## config.mk

```make
export PLATFORM = ihp-sg13g2
export DESIGN_NAME = writeback_unit_flat
export DESIGN_NICKNAME = d
export VERILOG_FILES = /design/src/rtl/wb_pkg.sv /design/src/rtl/writeback_unit_if.sv /design/src/rtl/wb_scoreboard.sv /design/src/rtl/writeback_unit.sv /design/src/flat_wrapper.sv
export SDC_FILE = /design/constraint.sdc
export NUM_CORES = 1
export LEC_CHECK = 0
export BUFFER_PORTS_ARGS = -buffer_cell sg13g2_buf_2
export CORE_ASPECT_RATIO = 2
export CORE_MARGIN = 22
export CORE_UTILIZATION = 35
export DETAILED_ROUTE_END_ITERATION = 8
export GPL_TIMING_DRIVEN = 0
export HOLD_SLACK_MARGIN = 0.02
export PLACE_DENSITY = 0.61
export RECOVER_POWER = 25
export SETUP_SLACK_MARGIN = 0.02
export SLEW_MARGIN = 40
export SYNTH_ARGS = -nofsm -noshare
export SYNTH_HDL_FRONTEND = slang
export SYNTH_SLANG_ARGS = --single-unit
```

## constraint.sdc

```tcl
create_clock -name clk -period 0.9 [get_ports clk]
set_input_delay 0.09 -clock clk [delete_from_list [all_inputs] [get_ports clk]]
set_output_delay 0.09 -clock clk [all_outputs]
set_load 0.02 [all_outputs]
```

## src/rtl/wb_pkg.sv

```systemverilog
// Shared types and constants for the writeback unit.
//   XLEN     : datapath width
//   REG_AW   : register index width
//   wb_src_t : which source feeds the output stage this cycle
//   wb_req_t : one pending register write (index, value, CSR flag)
package wb_pkg;

  localparam int XLEN   = 32;
  localparam int REG_AW = 5;

  typedef enum logic [1:0] {
    NONE = 2'd0,
    BUF  = 2'd1,
    EX   = 2'd2,
    LD   = 2'd3
  } wb_src_t;

  typedef struct packed {
    logic [REG_AW-1:0] rd;
    logic [XLEN-1:0]   data;
    logic              csr;
  } wb_req_t;

endpackage

```

## src/rtl/writeback_unit_if.sv

```systemverilog
// Handshake bundle between the execute / load-store stages and the
// writeback unit.
//   ex_valid/ex_ready/ex_rd/ex_result/ex_csr : execute result channel
//   ld_valid/ld_ready/ld_rd/ld_data          : load response channel
// master = producer side (execute + LSU), slave = writeback unit.
interface writeback_unit_if #(
  parameter int XLEN = 32
) ();

  logic            ex_valid;
  logic            ex_ready;
  logic [4:0]      ex_rd;
  logic [XLEN-1:0] ex_result;
  logic            ex_csr;

  logic            ld_valid;
  logic            ld_ready;
  logic [4:0]      ld_rd;
  logic [XLEN-1:0] ld_data;

  modport master (
    output ex_valid, ex_rd, ex_result, ex_csr,
    input  ex_ready,
    output ld_valid, ld_rd, ld_data,
    input  ld_ready
  );

  modport slave (
    input  ex_valid, ex_rd, ex_result, ex_csr,
    output ex_ready,
    input  ld_valid, ld_rd, ld_data,
    output ld_ready
  );

endinterface

```

## src/rtl/wb_scoreboard.sv

```systemverilog
// Busy-bit scoreboard of destination registers with outstanding loads.
//   clk, rst        : clock, synchronous active-high reset
//   iss_load_i/rd_i : a load is issuing; marks its destination busy
//   clr_valid_i/rd_i: a load result enters the output stage; clears busy
//   dec_rs1/rs2/rd_i: decode-stage indices to look up
//   dec_hazard_o    : any looked-up index is busy (x0 never busy)
module wb_scoreboard #(
  parameter int NREGS  = 32,
  parameter int REG_AW = 5
) (
  input  logic              clk,
  input  logic              rst,
  input  logic              iss_load_i,
  input  logic [REG_AW-1:0] iss_rd_i,
  input  logic              clr_valid_i,
  input  logic [REG_AW-1:0] clr_rd_i,
  input  logic [REG_AW-1:0] dec_rs1_i,
  input  logic [REG_AW-1:0] dec_rs2_i,
  input  logic [REG_AW-1:0] dec_rd_i,
  output logic              dec_hazard_o
);

  logic [NREGS-1:0] busy_q;
  logic [NREGS-1:0] busy_d;

  // Next busy vector: clear first so a same-index set (newer load) wins.
  always_comb begin
    busy_d = busy_q;
    if (clr_valid_i) begin
      busy_d[clr_rd_i] = 1'b0;
    end else begin
      busy_d = busy_d;
    end
    if (iss_load_i && (iss_rd_i != '0)) begin
      busy_d[iss_rd_i] = 1'b1;
    end else begin
      busy_d = busy_d;
    end
  end

  // Busy-bit register.
  always_ff @(posedge clk) begin
    if (rst) begin
      busy_q <= '0;
    end else begin
      busy_q <= busy_d;
    end
  end

  // Hazard lookup; x0 is masked because it is never a real dependency.
  always_comb begin
    dec_hazard_o = ((dec_rs1_i != '0) && busy_q[dec_rs1_i]) |
                   ((dec_rs2_i != '0) && busy_q[dec_rs2_i]) |
                   ((dec_rd_i  != '0) && busy_q[dec_rd_i]);
  end

endmodule

```

## src/rtl/writeback_unit.sv

```systemverilog
// Writeback arbiter owning the register file write port.
// Merges execute results and load responses into one registered write
// stream; a load colliding with an execute result is parked in a
// one-entry buffer and written the following cycle.
//   clk, rst              : clock, synchronous active-high reset
//   wb (slave)            : execute / load handshake channels
//   iss_load, iss_rd      : issuing load, marks destination busy
//   dec_rs1/rs2/rd        : decode indices; dec_hazard = stall request
//   reg_write, csr_write_enable, rd, result : registered regfile write
// Optional feature macro: WB_SCOREBOARD_EN compiles in the busy-bit
// scoreboard; without it dec_hazard is tied low.
module writeback_unit #(
  parameter int XLEN  = wb_pkg::XLEN,
  parameter int NREGS = 32
) (
  input  logic                      clk,
  input  logic                      rst,
  writeback_unit_if.slave           wb,
  input  logic                      iss_load,
  input  logic [wb_pkg::REG_AW-1:0] iss_rd,
  input  logic [wb_pkg::REG_AW-1:0] dec_rs1,
  input  logic [wb_pkg::REG_AW-1:0] dec_rs2,
  input  logic [wb_pkg::REG_AW-1:0] dec_rd,
  output logic                      dec_hazard,
  output logic                      reg_write,
  output logic                      csr_write_enable,
  output logic [wb_pkg::REG_AW-1:0] rd,
  output logic [XLEN-1:0]           result
);

  import wb_pkg::*;

  wb_src_t           src_s;
  wb_req_t           sel_s;
  wb_req_t           buf_q, buf_d;
  logic              buf_full_q, buf_full_d;
  logic              reg_write_q, reg_write_d;
  logic              csr_we_q, csr_we_d;
  logic [REG_AW-1:0] rd_q, rd_d;
  logic [XLEN-1:0]   result_q, result_d;
  logic              clr_valid_s;
  logic [REG_AW-1:0] clr_rd_s;

  // Both inputs stall while the buffer drains.
  assign wb.ex_ready = ~buf_full_q;
  assign wb.ld_ready = ~buf_full_q;

  // Source priority: buffered load, execute result, fresh load.
  always_comb begin
    src_s = NONE;
    if (buf_full_q) begin
      src_s = BUF;
    end else if (wb.ex_valid) begin
      src_s = EX;
    end else if (wb.ld_valid) begin
      src_s = LD;
    end else begin
      src_s = NONE;
    end
  end

  // Selected request for the output stage.
  always_comb begin
    sel_s = '{rd: '0, data: '0, csr: 1'b0};
    case (src_s)
      BUF:     sel_s = buf_q;
      EX:      sel_s = '{rd: wb.ex_rd, data: wb.ex_result, csr: wb.ex_csr};
      LD:      sel_s = '{rd: wb.ld_rd, data: wb.ld_data, csr: 1'b0};
      default: sel_s = '{rd: '0, data: '0, csr: 1'b0};
    endcase
  end

  // Next-state for buffer and output stage.
  always_comb begin
    buf_d      = buf_q;
    buf_full_d = 1'b0;
    if (!buf_full_q && wb.ex_valid && wb.ld_valid) begin
      // Execute wins the collision; park the load for next cycle.
      buf_full_d = 1'b1;
      buf_d      = '{rd: wb.ld_rd, data: wb.ld_data, csr: 1'b0};
    end else begin
      buf_full_d = 1'b0;
    end

    reg_write_d = (src_s != NONE) && !sel_s.csr;
    csr_we_d    = (src_s != NONE) && sel_s.csr;
    if (src_s != NONE) begin
      rd_d     = sel_s.rd;
      result_d = sel_s.data;
    end else begin
      rd_d     = rd_q;
      result_d = result_q;
    end

    clr_valid_s = (src_s == BUF) || (src_s == LD);
    clr_rd_s    = sel_s.rd;
  end

  // Buffer and output stage registers.
  always_ff @(posedge clk) begin
    if (rst) begin
      buf_full_q  <= 1'b0;
      buf_q       <= '{rd: '0, data: '0, csr: 1'b0};
      reg_write_q <= 1'b0;
      csr_we_q    <= 1'b0;
      rd_q        <= '0;
      result_q    <= '0;
    end else begin
      buf_full_q  <= buf_full_d;
      buf_q       <= buf_d;
      reg_write_q <= reg_write_d;
      csr_we_q    <= csr_we_d;
      rd_q        <= rd_d;
      result_q    <= result_d;
    end
  end

  assign reg_write        = reg_write_q;
  assign csr_write_enable = csr_we_q;
  assign rd               = rd_q;
  assign result           = result_q;

`ifdef WB_SCOREBOARD_EN
  wb_scoreboard #(
    .NREGS  (NREGS),
    .REG_AW (REG_AW)
  ) u_scoreboard (
    .clk          (clk),
    .rst          (rst),
    .iss_load_i   (iss_load),
    .iss_rd_i     (iss_rd),
    .clr_valid_i  (clr_valid_s),
    .clr_rd_i     (clr_rd_s),
    .dec_rs1_i    (dec_rs1),
    .dec_rs2_i    (dec_rs2),
    .dec_rd_i     (dec_rd),
    .dec_hazard_o (dec_hazard)
  );
`else
  // Interlocking is left to decode; these inputs have no effect.
  logic unused_sb_s;
  assign unused_sb_s = ^{iss_load, iss_rd, dec_rs1, dec_rs2, dec_rd,
                         clr_valid_s, clr_rd_s};
  assign dec_hazard  = 1'b0;
`endif

endmodule

```

## src/flat_wrapper.sv

```systemverilog
// flat-port wrapper written by rule: the top's interface ports become plain ports
module writeback_unit_flat import wb_pkg::*;
#(
  parameter int XLEN  = wb_pkg::XLEN,
  parameter int NREGS = 32
)
  (clk, rst, iss_load, iss_rd, dec_rs1, dec_rs2, dec_rd, dec_hazard, reg_write, csr_write_enable, rd, result, wb_ex_valid, wb_ex_rd, wb_ex_result, wb_ex_csr, wb_ex_ready, wb_ld_valid, wb_ld_rd, wb_ld_data, wb_ld_ready);
  writeback_unit_if #(.XLEN(XLEN)) wb_i ();
  input  logic clk;
  input  logic rst;
  input  logic iss_load;
  input  logic [wb_pkg::REG_AW-1:0] iss_rd;
  input  logic [wb_pkg::REG_AW-1:0] dec_rs1;
  input  logic [wb_pkg::REG_AW-1:0] dec_rs2;
  input  logic [wb_pkg::REG_AW-1:0] dec_rd;
  output logic dec_hazard;
  output logic reg_write;
  output logic csr_write_enable;
  output logic [wb_pkg::REG_AW-1:0] rd;
  output logic [XLEN-1:0] result;
  input wire logic [$bits(wb_i.ex_valid)-1:0] wb_ex_valid;
  input wire logic [$bits(wb_i.ex_rd)-1:0] wb_ex_rd;
  input wire logic [$bits(wb_i.ex_result)-1:0] wb_ex_result;
  input wire logic [$bits(wb_i.ex_csr)-1:0] wb_ex_csr;
  output wire logic [$bits(wb_i.ex_ready)-1:0] wb_ex_ready;
  input wire logic [$bits(wb_i.ld_valid)-1:0] wb_ld_valid;
  input wire logic [$bits(wb_i.ld_rd)-1:0] wb_ld_rd;
  input wire logic [$bits(wb_i.ld_data)-1:0] wb_ld_data;
  output wire logic [$bits(wb_i.ld_ready)-1:0] wb_ld_ready;
  assign wb_i.ex_valid = wb_ex_valid;
  assign wb_i.ex_rd = wb_ex_rd;
  assign wb_i.ex_result = wb_ex_result;
  assign wb_i.ex_csr = wb_ex_csr;
  assign wb_ex_ready = wb_i.ex_ready;
  assign wb_i.ld_valid = wb_ld_valid;
  assign wb_i.ld_rd = wb_ld_rd;
  assign wb_i.ld_data = wb_ld_data;
  assign wb_ld_ready = wb_i.ld_ready;
  writeback_unit #(.XLEN(XLEN), .NREGS(NREGS)) u_core (.clk(clk), .rst(rst), .wb(wb_i), .iss_load(iss_load), .iss_rd(iss_rd), .dec_rs1(dec_rs1), .dec_rs2(dec_rs2), .dec_rd(dec_rd), .dec_hazard(dec_hazard), .reg_write(reg_write), .csr_write_enable(csr_write_enable), .rd(rd), .result(result));
endmodule
```

# == Word level (Yosys, flattened, before mapping) ==
# Cells that the tools add are included.
# word_totals
ff_bits,77
latch_bits,0
mem_bits_rw,0
rom_bits,0
input_bits,100
out_inout_bits,42
wordCells,23
n_memories,0
# op_classes
n_addsub,0
n_mul,0
n_div,0
magnitude_cmp,0
eq_ne,3
n_shift,0
mux,5
n_bitwise,1
reduce_logical,7
# ops
operator,count
$pmux W38 S3,1
$mux W2,3
$eq A2 B2 Y1 const B,2
$logic_and A1 B1 Y1,4
$eq A2 B1 Y1 const B,1
$logic_not A1 Y1,2
$reduce_bool A2 Y1,1
$mux W1,1
$not A1 Y1,1

# == Longest topological paths before layout ==
# depth
ltp_word,7
ltp_mapped,6
depth_no_buf,3

# == Worst setup path before layout ==
# OpenSTA, ideal clock, no wires.
# synth_path
path_kind,register -> output
from,reg u_core.buf_full_q
to,out wb_ld_ready
arrival_time_ns,0.776
required_ns,0.810
setup_slack_ns,0.034
stages_incl_launch_ff,5
n_path_buf,3
path_cell_list,dfrbpq_1 inv_1 buf_1 buf_1 buf_1
# synth_between
elab_chain_len,1
# synth_lines
element,line,text
start: declaration,writeback_unit.sv:36,"logic buf_full_q, buf_full_d;"
start signal: assignment,writeback_unit.sv:109,buf_full_q <= buf_full_d;
$not A1 Y1,n/a,
end: declaration,flat_wrapper.sv:29,output wire logic [$bits(wb_i.ld_ready)-1:0] wb_ld_ready;
# No other way between the ends.

# == Worst setup path in the final report ==
# layout_path
from,reg u_core.buf_full_q
to,out wb_ld_ready
# layout_between
elab_chain_len,1
# layout_lines
element,line,text
$not A1 Y1,writeback_unit.sv:46,assign wb.ld_ready = ~buf_full_q;
# No other way between the ends.

==> results_dict.tcl <==
set metrics [dict create \
    rows 52 \
    synthesis.instances 383 \
    dieArea_sq_um 34900 \
    maxClockFrequency_mhz 942 \
    grt_start_max_net_pins 17 \
    io_pins 142 \
    netlist_top_cells_area "sg13g2_dfrbpq_1 54%, sg13g2_o21ai_1 9.8%, sg13g2_mux2_1 9.7%" \
    cts-buffers-inserted 17 \
    synth.largest_area_cell "sg13g2_dfrbpq_1" \
    switching_power_w 0.00179 \
    fin_cells 658 \
    tritonroute_pass_1_iters 4 \
    num-fill-cells 1052 \
    initial_core_util_pct 35.5 \
    synthTopCellsByCount "77 x sg13g2_dfrbpq_1, 75 x sg13g2_o21ai_1, 39 x sg13g2_inv_1, 38 x sg13g2_nand2b_1" \
    leakagePower_nw 633 \
    setup-tns-final_ns -3.90 \
    period_minus_slack_ns 1.06 \
    synth.distinct_cells 19 \
    cts_num_sinks 77 \
    worstSetupStartpoint "u_core.buf_full_q" \
    synth-warning-count 1 \
    timing_hold_violations_final 0 \
    cts_root_buf "sg13g2_buf_8" \
    ctsLongestPathBuffers 2 \
    number_of_nets_in_the_final_layout 757 \
    drt.antenna.violating_nets 0 \
    ys.flop_type "sg13g2_dfrbpq_1" \
    synth_sequential_area_ratio_pct 54.4 \
    final_max_slew_viol_count 0 \
    kind_of_capture_point_of_the_worst_setup_path "primary output" \
    timing.critical_path.cells "inv_4 > buf_8 > buf_16 > buf_16 > buf_16 > buf_16 > buf_16" \
    setup.worst_path.class "register to primary output" \
    dieWidth_um 144 \
    holdCritStartpoint "wb_ld_data[12]" \
    fin_worst_skew_ns 0.00775 \
    crit-reg2reg-launch "u_core.buf_full_q" \
    most_used_cell_cp "sg13g2_buf_16" \
    routedWlPerCell_um 30.9 \
    final_core_utilization_pct 56.3 \
    die_height_um 243 \
    grt_pass1_vias 3705 \
    post_route_cells_drive_above_1_share_pct 28.0 \
    vdd_drop_max_mv 11.4 \
    synth.most_common_cell "sg13g2_dfrbpq_1" \
    io_buffer_count 118 \
    clk_pin_slew_ns 0.03 \
    h_tree_levels 4 \
    fin_crit_sh_pct 118 \
    insertion_delay_ns 0.30 \
    fin_hold_ws_ns 0.0385 \
    switching_share_pct 17.9 \
    route.vias.total 3582 \
    detailedPlace.worstSlack_ns -0.578 \
    flop_and_latch_count_out_of_synthesis 77 \
    drv_fanout 1 \
    critical_path.slowest_cell "sg13g2_dfrbpq_2" \
    finalWeightedCongestion 0.540 \
    detailedRoute.firstIterationViolations 232 \
    grt_first_pass_wirelength_mm 28.0 \
    synth_area_sq_um 6930 \
    place.detailed.instances 609 \
    setup_ws_ns -0.162 \
    path_max_fanout 4 \
    crit_arrival_ns 0.97 \
    worst_hold_path_type "input pin to register" \
    pwr-share-clk_pct 38.1 \
    power_density_nw_per_um2 910 \
    synth_area_per_cell_sq_um 18.1 \
    tap_cell_instance_count 0 \
    vias_per_cell 5.44 \
    setup_viol_count_final 38 \
    grt_residual_overflow 0 \
    critical_path.max_stage_delay_ns 0.21 \
    violated_checks "fanout limit, setup timing" \
    power.share.combinational_pct 12.3 \
    rsz0062_at_grt "true" \
    max_slew_margin_pct 91.4 \
    max_cap_violations 0 \
    grt_antenna_before_repair 0 \
    diodes 0 \
    outcome "complete, but fails checks" \
    timing.critical_path.required_ns 0.81 \
    seq_power_share_pct 49.6 \
    total_drc_errors_in_the_routed_layout 0 \
    layout-area-overhead-vs-synth_pct 58.7 \
    post-synth-top-area-fraction_pct 54.4 \
    placeableCoreArea_sq_um 19500 \
    worst-slew-pin-transition_ns 0.217 \
    power_report.internal_total_w 0.00822 \
    hpwl_mm 15.5 \
    grt_util_all_layers_pct 7.84 \
    wirelength_mm 20.3 \
    cts_tree "done" \
    start_kind "register" \
]
==> sequential cells by signal, summed over array words and instances (netlist names) <==
name                     flops
u_core.result               32
u_core.buf_full_q            1
u_core.buf_q                37
u_core.reg_write             1
u_core.rd                    5
u_core.csr_write_enable      1
==> worst max-delay path, delay by kind of cell (launching register included) <==
| family | cells | cell delay [ns] |
|---|---|---|
| DFF | 1 | 0.21 |
| buffers and inverters | 7 | 0.47 |
==> kinds of logic after synthesis <==
group	count (synthesis)	synth area share, %
buf+inv	74	7.48
simple gates	80	10.5
other cells	2	0.209
mux	37	9.68
compound gates	113	17.7
flops	77	54.4
==> cells in the final DEF, fill, tap and decap left out, types with 38 or more instances in the layout <==
| cell | Yosys | final |
|---|---|---|
| sg13g2_buf_2 | 7 | 118 |
| sg13g2_inv_1 | 39 | 41 |
| sg13g2_o21ai_1 | 75 | 75 |
| sg13g2_buf_1 | 25 | 41 |
| sg13g2_buf_16 | 0 | 39 |
| sg13g2_nand2b_1 | 38 | 38 |
| sg13g2_dfrbpq_1 | 77 | 76 |
| sg13g2_tiehi | 1 | 77 |
==> per-layer routing <==
metal / global-route usage (%) / up-vias / share of wire (%) / routed length [um]
Metal1: - / 1870 / - / -
Metal2: 20.4 / 1576 / 51 / 10400
Metal3: 11.5 / 136 / 42 / 8460
Metal4: 0.454 / 0 / 7.0 / 1430
Metal5: 0 / - / 0 / 0
==> area by class of cell <==
class                   count  area, sq um  share of cell area, %
inverters                  39          218                   1.98
repair buffers            182         2420                   22.0
clock inverters             3         16.3                  0.148
multi-input cells         230         2640                   24.0
tie cells                  78          566                   5.15
clock buffers              17          749                   6.81
plain buffers              32          619                   5.62
flip-flops and latches     77         3770                   34.3
==> per-stage QoR <==
step | instance area, sq um | power, W
after floorplan | 7490 | 0.00551
after global placement | 8560 | 0.00587
after detailed placement | 8790 | 0.00593
after CTS | 10400 | 0.00995
after global routing | 11000 | 0.0103
final | 11000 | 0.0100
==> repair_timing <==
action / 4_1_cts / 5_1_grt
gates resized for setup: 92 / 44
endpoints found under the hold margin: 7 / 4
pin swaps: 1 / 17
setup buffers: 13 / 11
hold buffers: 6 / 4
setup endpoints to repair: 73 / 76
==> power groups by stage <==
| stage | Combinational [W] | Clock, W | Sequential [W] |
|---|---|---|---|
| after floorplan | 0.000438 | 0 | 0.00507 |
| after global placement | 0.000876 | 0 | 0.00499 |
| after detailed placement | 0.000934 | 0 | 0.00500 |
| after CTS | 0.00111 | 0.00387 | 0.00496 |
| after global routing | 0.00134 | 0.00402 | 0.00498 |
| final | 0.00123 | 0.00382 | 0.00496 |
==> worst paths after layout <==
check | depth (start not counted) | to | slack [ns]
hold reg to reg | 2 | u_core.rd[3] | 0.29
setup reg to reg | 7 | u_core.buf_q[30] | -0.15
setup / recovery | 7 | wb_ld_ready | -0.16
hold / removal | 3 | u_core.result[12] | 0.04
Note: power is estimated with default switching activity, not from simulation.
